### src/rtl/multicycle_seq_pkg.sv
// Shared opcode, ALU-code, state and instruction-class definitions for the sequencer.
// Latency: none (definitions only).
// Backpressure: none (definitions only).
package seq_pkg;

    localparam int IW = 16;

    // Opcodes in instruction bits [15:12]
    localparam logic [3:0] OP_NOP  = 4'h0;
    localparam logic [3:0] OP_ADD  = 4'h1;
    localparam logic [3:0] OP_SUB  = 4'h2;
    localparam logic [3:0] OP_AND  = 4'h3;
    localparam logic [3:0] OP_OR   = 4'h4;
    localparam logic [3:0] OP_XOR  = 4'h5;
    localparam logic [3:0] OP_NOR  = 4'h6;
    localparam logic [3:0] OP_SW   = 4'h7;
    localparam logic [3:0] OP_LW   = 4'h8;
    localparam logic [3:0] OP_HALT = 4'hF;

    // ALU operation codes driven to the datapath
    localparam logic [3:0] ALU_ADD = 4'b0000;
    localparam logic [3:0] ALU_SUB = 4'b0001;
    localparam logic [3:0] ALU_AND = 4'b0010;
    localparam logic [3:0] ALU_OR  = 4'b0110;
    localparam logic [3:0] ALU_XOR = 4'b0111;
    localparam logic [3:0] ALU_NOR = 4'b1100;

    typedef enum logic [2:0] {
        S_FETCH  = 3'd0,
        S_DECODE = 3'd1,
        S_EXEC   = 3'd2,
        S_MEM    = 3'd3,
        S_WB     = 3'd4,
        S_HALT   = 3'd5
    } state_t;

    // Illegal opcodes decode as CL_NOP so they retire like a NOP
    typedef enum logic [2:0] {
        CL_NOP  = 3'd0,
        CL_ALU  = 3'd1,
        CL_SW   = 3'd2,
        CL_LW   = 3'd3,
        CL_HALT = 3'd4
    } op_class_t;

endpackage

### src/rtl/multicycle_seq_if.sv
// Fetch, data-memory and register-file/ALU control bundle of the sequencer.
// Latency: none (wiring only).
// Backpressure: imem_ack and dmem_ready stretch the fetch and memory phases.
interface multicycle_seq_if #(
    parameter int PC_W = 8
);
    logic            imem_req;
    logic [PC_W-1:0] imem_addr;
    logic            imem_ack;
    logic [15:0]     imem_data;
    logic [3:0]      rd;
    logic [3:0]      rs1;
    logic [3:0]      rs2;
    logic            WE;
    logic            demux_sel;
    logic [3:0]      alucode;
    logic            W;
    logic            R;
    logic            dmem_ready;

    modport master (
        output imem_req, imem_addr, rd, rs1, rs2, WE, demux_sel, alucode, W, R,
        input  imem_ack, imem_data, dmem_ready
    );

    modport slave (
        input  imem_req, imem_addr, rd, rs1, rs2, WE, demux_sel, alucode, W, R,
        output imem_ack, imem_data, dmem_ready
    );
endinterface

### src/rtl/multicycle_seq_op_decode.sv
// Opcode table: instruction class, ALU code and illegal flag.
// Latency: combinational.
// Backpressure: none.
module op_decode
    import seq_pkg::*;
(
    input  logic [3:0] opcode,
    output op_class_t  cls,
    output logic [3:0] alucode,
    output logic       illegal
);

    // SW/LW keep the ADD code: the ALU forms the memory address
    always_comb begin
        cls     = CL_NOP;
        alucode = ALU_ADD;
        illegal = 1'b0;
        case (opcode)
            OP_NOP:  cls = CL_NOP;
            OP_ADD:  begin cls = CL_ALU; alucode = ALU_ADD; end
            OP_SUB:  begin cls = CL_ALU; alucode = ALU_SUB; end
            OP_AND:  begin cls = CL_ALU; alucode = ALU_AND; end
            OP_OR:   begin cls = CL_ALU; alucode = ALU_OR;  end
            OP_XOR:  begin cls = CL_ALU; alucode = ALU_XOR; end
            OP_NOR:  begin cls = CL_ALU; alucode = ALU_NOR; end
            OP_SW:   cls = CL_SW;
            OP_LW:   cls = CL_LW;
            OP_HALT: cls = CL_HALT;
            default: illegal = 1'b1;
        endcase
    end

endmodule

### src/rtl/multicycle_seq.sv
// Multi-cycle sequencer: fetch, decode, exec, mem, writeback for the 4-bit-opcode datapath.
// Latency: NOP 2, ALU/SW 4, LW 5 cycles minimum; control outputs registered.
// Backpressure: FETCH waits on imem_ack, MEM waits on dmem_ready; strobes hold steady meanwhile.
module multicycle_seq
    import seq_pkg::*;
#(
    parameter int PC_W  = 8,
    parameter int CNT_W = 16
) (
    input  logic             clk,
    input  logic             rst_n,
    multicycle_seq_if.master bus,
    output logic [PC_W-1:0]  pc,
    output logic             halted,
    output logic             illegal,
    output logic [CNT_W-1:0] instret
);

    state_t     state, state_d;
    logic [15:0] ir, ir_d;
    op_class_t  cls;
    logic [3:0] dec_alu;
    logic       dec_ill;
    logic       fetch_done;
    logic       retire;

    logic       we_d, dsel_d, w_d, r_d, halted_d, ill_d;
    logic [3:0] alu_d;
    logic       we_q, dsel_q, w_q, r_q;
    logic [3:0] alu_q;

    assign fetch_done = (state == S_FETCH) && bus.imem_ack;

    // Decode the IR as it will be next cycle, so registered outputs line up with the new state
    assign ir_d = fetch_done ? bus.imem_data : ir;

    op_decode u_op_decode (
        .opcode  (ir_d[15:12]),
        .cls     (cls),
        .alucode (dec_alu),
        .illegal (dec_ill)
    );

    // Next-state and retire decision
    always_comb begin
        state_d = state;
        retire  = 1'b0;
        case (state)
            S_FETCH:  if (bus.imem_ack) state_d = S_DECODE;
            S_DECODE: begin
                if (cls == CL_NOP) begin
                    state_d = S_FETCH;
                    retire  = 1'b1;
                end else if (cls == CL_HALT) begin
                    state_d = S_HALT;
                end else begin
                    state_d = S_EXEC;
                end
            end
            S_EXEC:   state_d = (cls == CL_ALU) ? S_WB : S_MEM;
            S_MEM: begin
                if (bus.dmem_ready) begin
                    if (cls == CL_SW) begin
                        state_d = S_FETCH;
                        retire  = 1'b1;
                    end else begin
                        state_d = S_WB;
                    end
                end
            end
            S_WB: begin
                state_d = S_FETCH;
                retire  = 1'b1;
            end
            S_HALT:   state_d = S_HALT;
            default:  state_d = S_FETCH;
        endcase
    end

    // Control outputs for the state being entered
    always_comb begin
        we_d     = 1'b0;
        dsel_d   = 1'b0;
        w_d      = 1'b0;
        r_d      = 1'b0;
        halted_d = 1'b0;
        ill_d    = 1'b0;
        alu_d    = 4'b0000;
        case (state_d)
            S_DECODE: ill_d = dec_ill;
            S_EXEC:   alu_d = dec_alu;
            S_MEM: begin
                alu_d  = dec_alu;
                dsel_d = 1'b1;
                w_d    = (cls == CL_SW);
                r_d    = (cls == CL_LW);
            end
            S_WB: begin
                alu_d  = dec_alu;
                we_d   = 1'b1;
                dsel_d = (cls == CL_LW);
            end
            S_HALT:   halted_d = 1'b1;
            default:  ;
        endcase
    end

    // Sequencer state, pc, IR, retire counter and registered control outputs
    always_ff @(posedge clk or negedge rst_n) begin
        if (!rst_n) begin
            state   <= S_FETCH;
            ir      <= '0;
            pc      <= '0;
            instret <= '0;
            we_q    <= 1'b0;
            dsel_q  <= 1'b0;
            w_q     <= 1'b0;
            r_q     <= 1'b0;
            alu_q   <= 4'b0000;
            halted  <= 1'b0;
            illegal <= 1'b0;
        end else begin
            state <= state_d;
            ir    <= ir_d;
            if (fetch_done) pc <= pc + PC_W'(1);
            if (retire) instret <= instret + CNT_W'(1);
            we_q    <= we_d;
            dsel_q  <= dsel_d;
            w_q     <= w_d;
            r_q     <= r_d;
            alu_q   <= alu_d;
            halted  <= halted_d;
            illegal <= ill_d;
        end
    end

    // Fetch request is gated by reset so it is low while rst_n is held
    assign bus.imem_req  = rst_n && (state == S_FETCH);
    assign bus.imem_addr = pc;
    assign bus.rd        = ir[11:8];
    assign bus.rs1       = ir[7:4];
    assign bus.rs2       = ir[3:0];
    assign bus.WE        = we_q;
    assign bus.demux_sel = dsel_q;
    assign bus.alucode   = alu_q;
    assign bus.W         = w_q;
    assign bus.R         = r_q;

endmodule

### src/flat_wrapper.sv
// flat-port wrapper written by rule: the top's interface ports become plain ports
module multicycle_seq_flat import seq_pkg::*;
#(
    parameter int PC_W  = 8,
    parameter int CNT_W = 16
)
  (clk, rst_n, pc, halted, illegal, instret, bus_imem_req, bus_imem_addr, bus_rd, bus_rs1, bus_rs2, bus_WE, bus_demux_sel, bus_alucode, bus_W, bus_R, bus_imem_ack, bus_imem_data, bus_dmem_ready);
  multicycle_seq_if #(.PC_W(PC_W)) bus_i ();
  input  logic clk;
  input  logic rst_n;
  output logic [PC_W-1:0] pc;
  output logic halted;
  output logic illegal;
  output logic [CNT_W-1:0] instret;
  output wire logic [$bits(bus_i.imem_req)-1:0] bus_imem_req;
  output wire logic [$bits(bus_i.imem_addr)-1:0] bus_imem_addr;
  output wire logic [$bits(bus_i.rd)-1:0] bus_rd;
  output wire logic [$bits(bus_i.rs1)-1:0] bus_rs1;
  output wire logic [$bits(bus_i.rs2)-1:0] bus_rs2;
  output wire logic [$bits(bus_i.WE)-1:0] bus_WE;
  output wire logic [$bits(bus_i.demux_sel)-1:0] bus_demux_sel;
  output wire logic [$bits(bus_i.alucode)-1:0] bus_alucode;
  output wire logic [$bits(bus_i.W)-1:0] bus_W;
  output wire logic [$bits(bus_i.R)-1:0] bus_R;
  input wire logic [$bits(bus_i.imem_ack)-1:0] bus_imem_ack;
  input wire logic [$bits(bus_i.imem_data)-1:0] bus_imem_data;
  input wire logic [$bits(bus_i.dmem_ready)-1:0] bus_dmem_ready;
  assign bus_imem_req = bus_i.imem_req;
  assign bus_imem_addr = bus_i.imem_addr;
  assign bus_rd = bus_i.rd;
  assign bus_rs1 = bus_i.rs1;
  assign bus_rs2 = bus_i.rs2;
  assign bus_WE = bus_i.WE;
  assign bus_demux_sel = bus_i.demux_sel;
  assign bus_alucode = bus_i.alucode;
  assign bus_W = bus_i.W;
  assign bus_R = bus_i.R;
  assign bus_i.imem_ack = bus_imem_ack;
  assign bus_i.imem_data = bus_imem_data;
  assign bus_i.dmem_ready = bus_dmem_ready;
  multicycle_seq #(.PC_W(PC_W), .CNT_W(CNT_W)) u_core (.clk(clk), .rst_n(rst_n), .bus(bus_i), .pc(pc), .halted(halted), .illegal(illegal), .instret(instret));
endmodule
### config.mk
export PLATFORM = asap7
export DESIGN_NAME = multicycle_seq_flat
export DESIGN_NICKNAME = d
export VERILOG_FILES = /design/src/rtl/multicycle_seq_pkg.sv /design/src/rtl/multicycle_seq_if.sv /design/src/rtl/multicycle_seq_op_decode.sv /design/src/rtl/multicycle_seq.sv /design/src/flat_wrapper.sv
export SDC_FILE = /design/constraint.sdc
export NUM_CORES = 1
export LEC_CHECK = 0
export BUFFER_PORTS_ARGS = -buffer_cell BUFx3_ASAP7_75t_R
export CORE_MARGIN = 1.2
export CORE_UTILIZATION = 55
export CORNER = BC
export DETAILED_ROUTE_END_ITERATION = 10
export PLACE_DENSITY = 0.82
export SLEW_MARGIN = 20
export SYNTH_ARGS = -nofsm -noshare
export SYNTH_HDL_FRONTEND = slang
export SYNTH_SLANG_ARGS = --single-unit
### constraint.sdc
# times in ps, capacitances in fF
create_clock -name clk -period 434 [get_ports clk]
set_input_delay 43.4 -clock clk [delete_from_list [all_inputs] [get_ports clk]]
set_output_delay 43.4 -clock clk [all_outputs]
set_load 0.5 [all_outputs]
==> Flow_metrics.wiki <==
{| class="wikitable"
! Metric !! Value
|-
| Register bit total from synthesis || 53
|-
| Ys Warns || 1
|-
| Diodes inserted || 0
|-
| Largest net degree at the start of global routing || 55
|-
| Post-route minimum period || 340.3 ps
|-
| Clock-pin slew on the worst setup and hold paths || 35 ps
|-
| Share of synthesized flip-flops with an asynchronous set or reset || 100.0%
|-
| Hold violation total from the final report || 0
|-
| Overflow left after global routing || 0
|-
| Post-route fraction of the period consumed by the critical path || 78.41%
|-
| Number of H-tree branching levels || 2
|-
| Data arrival time of the critical path || 370 ps
|-
| Combinational group share of total power || 51.6%
|-
| Effective utilization at floorplan || 56.48%
|-
| Worst-Skew Late Latency || 43 ps
|-
| TritonCTS clock tree || done
|-
| Routed wire length || 709 um
|-
| Width of the die || 10.94 um
|-
| Finished Layout Cells || 445
|-
| Measured slew at the worst slew-check pin || 144.3 ps
|-
| Vert. Die Dim || 10.94 um
|-
| Hold slack || 10.13 ps
|-
| CTS Root Buffer Type || BUFx2_ASAP7_75t_R
|-
| Number of cell rows || 31
|-
| Placeable core region || 70.96 sq um
|-
| Die ar. || 119.6 sq um
|-
| Boundary Pins || 75
|-
| Highest net fanout along the worst path || 26
|-
| Number of cell instances on the worst register-to-register path || 8
|-
| Top post-synthesis cells by area || DFFASRHQNx1_ASAP7_75t_R 50%, INVx1_ASAP7_75t_R 6.1%, XNOR2x2_ASAP7_75t_R 5.6%
|-
| Most common flop cell mapped by yosys || DFFASRHQNx1_ASAP7_75t_R
|-
| Number of gates resized after CTS || 0
|-
| Static leakage || 0.02532 uW
|-
| Number of buffers between clock root and the deepest sink || 2
|-
| Drt initial violations || 64
|-
| Number of maximum-capacitance constraint violations || 0
|-
| Number of hold buffers added after cts || 0
|-
| Post-CTS Setup Bufs || 0
|-
| Share of layout cells above drive strength 1 || 36.55%
|-
| Number of max-slew violations in the final report || 0
|-
| Internal power of the cells || 537.4 uW
|-
| Switching share of total power || 36.22%
|-
| Cells after Synth || 278
|-
| Endpoint kind of the worst setup timing path || flop
|-
| Final setup violating endpoints || 0
|-
| Number of nets in the finished design || 403
|-
| Proportion of power drawn by the clock network || 10.5%
|-
| # fillers || 397
|-
| P&R area growth vs syn || 21.46%
|-
| Unique cell type count in the Yosys netlist || 29
|-
| Switching power || 305.1 uW
|-
| Tightest Hold Check Type || input port to asynchronous set/reset pin
|-
| Status || complete, no violations
|-
| Number of buffers inserted by port buffering || 74
|-
| Post-route DRC violation count || 0
|-
| Total negative setup slack || 0 ps
|-
| Wire length of the first global-routing pass || 1158 um
|-
| Startpoint of the lowest-slack register-to-register path || u_core.state[1]$_DFF_PN0_
|-
| Global placer's final weighted congestion || 0.5329
|-
| Layout Skew || 5.755 ps
|-
| Via count of the first global-routing pass || 2393
|-
| Cell taking the most area after synthesis || DFFASRHQNx1_ASAP7_75t_R
|-
| Per-instance average area after synthesis || 0.1442 sq um
|-
| Total power divided by cell area || 17310 mW/mm^2
|-
| Share of Yosys cell area claimed by the top area cell type || 50.13%
|-
| Pre-antenna DRT Iters || 4
|-
| RSZ-0062 raised after global routing || no
|-
| Max rail drop VDD || 4219 uV
|-
| Number of vias in the routed layout || 2640
|-
| Tot Pwr || 842.5 uW
|-
| Via/cell ratio || 5.933
|-
| Max frequency || 2939 MHz
|-
| Launch point of the worst path || u_core.state[1]$_DFF_PN0_
|-
| Post-Place Cells || 438
|-
| Sequential-to-total area share from yosys stat || 50.13%
|-
| Post-DRT Antenna Nets || 0
|-
| Half-perimeter wire length of the detailed placement result || 565 um
|-
| GRT Overall Usage || 7.295%
|-
| Most numerous cell in the Yosys netlist || INVx1_ASAP7_75t_R
|-
| TritonCTS buffer count || 5
|-
| Worst rel slew slack || 54.92%
|-
| Worst setup path class || flop to flop
|-
| Fraction of power consumed by sequential logic || 37.9%
|-
| Number of sinks on the clock net || 53
|-
| Post-DR wirelength/cell || 1.593 um
|-
| Area of the mapped netlist || 40.08 sq um
|-
| Top cells by instance count after synthesis || 56 x INVx1_ASAP7_75t_R, 53 x DFFASRHQNx1_ASAP7_75t_R, 24 x BUFx2_ASAP7_75t_R
|-
| Req. time, crit path || 464 ps
|-
| Worst Setup Start Kind || flop
|}
power by group through the flow:
stage	clock, uW	sequential (uW)	combinational, uW
finish	88.5	319	435
global route	94.3	324	455
CTS	89.6	319	436
detailed placement	0	325	435
global placement	0	322	430
floorplan	0	317	359
per-stage QoR:
step / worst slack, ps / instance area (sq um) / util (%)
final: 93.72 / 48.68 / 68.60
after global routing: 84.03 / 48.68 / 68.60
after CTS: 96.14 / 48.68 / 68.60
after detailed placement: 98.41 / 48.01 / 67.66
after global placement: 106.1 / 48.01 / 67.66
after floorplan: 163.1 / 42.35 / -
worst max-delay path, stage by stage, from the launching register on:
cell and delay (ps):
DFFASRHQNx1_ASAP7_75t_R 60, AND4x1_ASAP7_75t_R 64, OR2x2_ASAP7_75t_R 36, OAI21x1_ASAP7_75t_R 12, INVx2_ASAP7_75t_R 17, OR4x1_ASAP7_75t_R 27, OA211x2_ASAP7_75t_R 46, OR5x1_ASAP7_75t_R 38
XNOR2x2_ASAP7_75t_R 21
layer usage:
layer | GRT usage [%] | wire length, um | vias to the layer above
M4 | 2.745 | 71 | 42
M1 | - | - | 997
M3 | 14.52 | 345 | 165
M5 | 2.055 | 29 | 0
M7 | 0 | 0 | -
M6 | 0 | 0 | 0
M2 | 16.36 | 263 | 1436
cell usage in the layout (no fill, tap or decap), types with 4 or more instances in the layout:
cell	synthesis	final
OR3x1_ASAP7_75t_R	14	14
TIEHIx1_ASAP7_75t_R	1	53
OR4x1_ASAP7_75t_R	8	8
DFFASRHQNx1_ASAP7_75t_R	53	53
AO21x1_ASAP7_75t_R	19	19
INVx1_ASAP7_75t_R	56	56
BUFx2_ASAP7_75t_R	24	5
OA21x2_ASAP7_75t_R	5	5
OAI21x1_ASAP7_75t_R	8	8
AND3x1_ASAP7_75t_R	9	9
XNOR2x2_ASAP7_75t_R	14	14
AND2x2_ASAP7_75t_R	23	23
BUFx3_ASAP7_75t_R	0	75
XNOR2x1_ASAP7_75t_R	4	4
OR2x2_ASAP7_75t_R	8	8
sequential cells by signal (all words and copies together), names as in the netlist:
name and flops:
u_core.state 3, u_core.bus.R 1, u_core.bus.W 1, u_core.bus.imem_addr 8
u_core.illegal 1, u_core.halted 1, u_core.bus.WE 1, u_core.instret 16
u_core.bus.demux_sel 1, u_core.ir 16, u_core.bus.alucode 4
logic make-up after synthesis:
family	Yosys count	synth area share, %
buffers and inverters	88	13.31
AND/OR/NAND/NOR	78	18.62
flip-flops	53	50.13
AO/OA/AOI/OAI	40	10.48
XOR/XNOR	18	7.348
other	1	0.1091
final timing paths:
check	to	slack [ps]
max in group asynchronous	u_core.ir[4]$_DFFE_PN0P_	389
min	u_core.instret[14]$_DFFE_PN0P_	10
max	u_core.instret[10]$_DFFE_PN0P_	94
min in group clk	u_core.ir[0]$_DFFE_PN0P_	13
min reg2reg	u_core.instret[15]$_DFFE_PN0P_	42
max reg2reg	u_core.instret[10]$_DFFE_PN0P_	94
area by class of cell:
| type | count | area (sq um) | share of cell area (%) |
|---|---|---|---|
| Multi-Input combinational cell | 136 | 14.61 | 30.01 |
| Tap cell | 62 | 1.808 | 3.714 |
| Timing Repair Buffer | 75 | 6.561 | 13.48 |
| Inverter | 59 | 2.624 | 5.391 |
| Clock buffer | 6 | 0.5978 | 1.228 |
| Sequential cell | 53 | 20.09 | 41.27 |
| Clock inverter | 1 | 0.07290 | 0.1497 |
| Tie cell | 53 | 2.318 | 4.762 |
No activity file was read; power rests on OpenSTA's default activity.
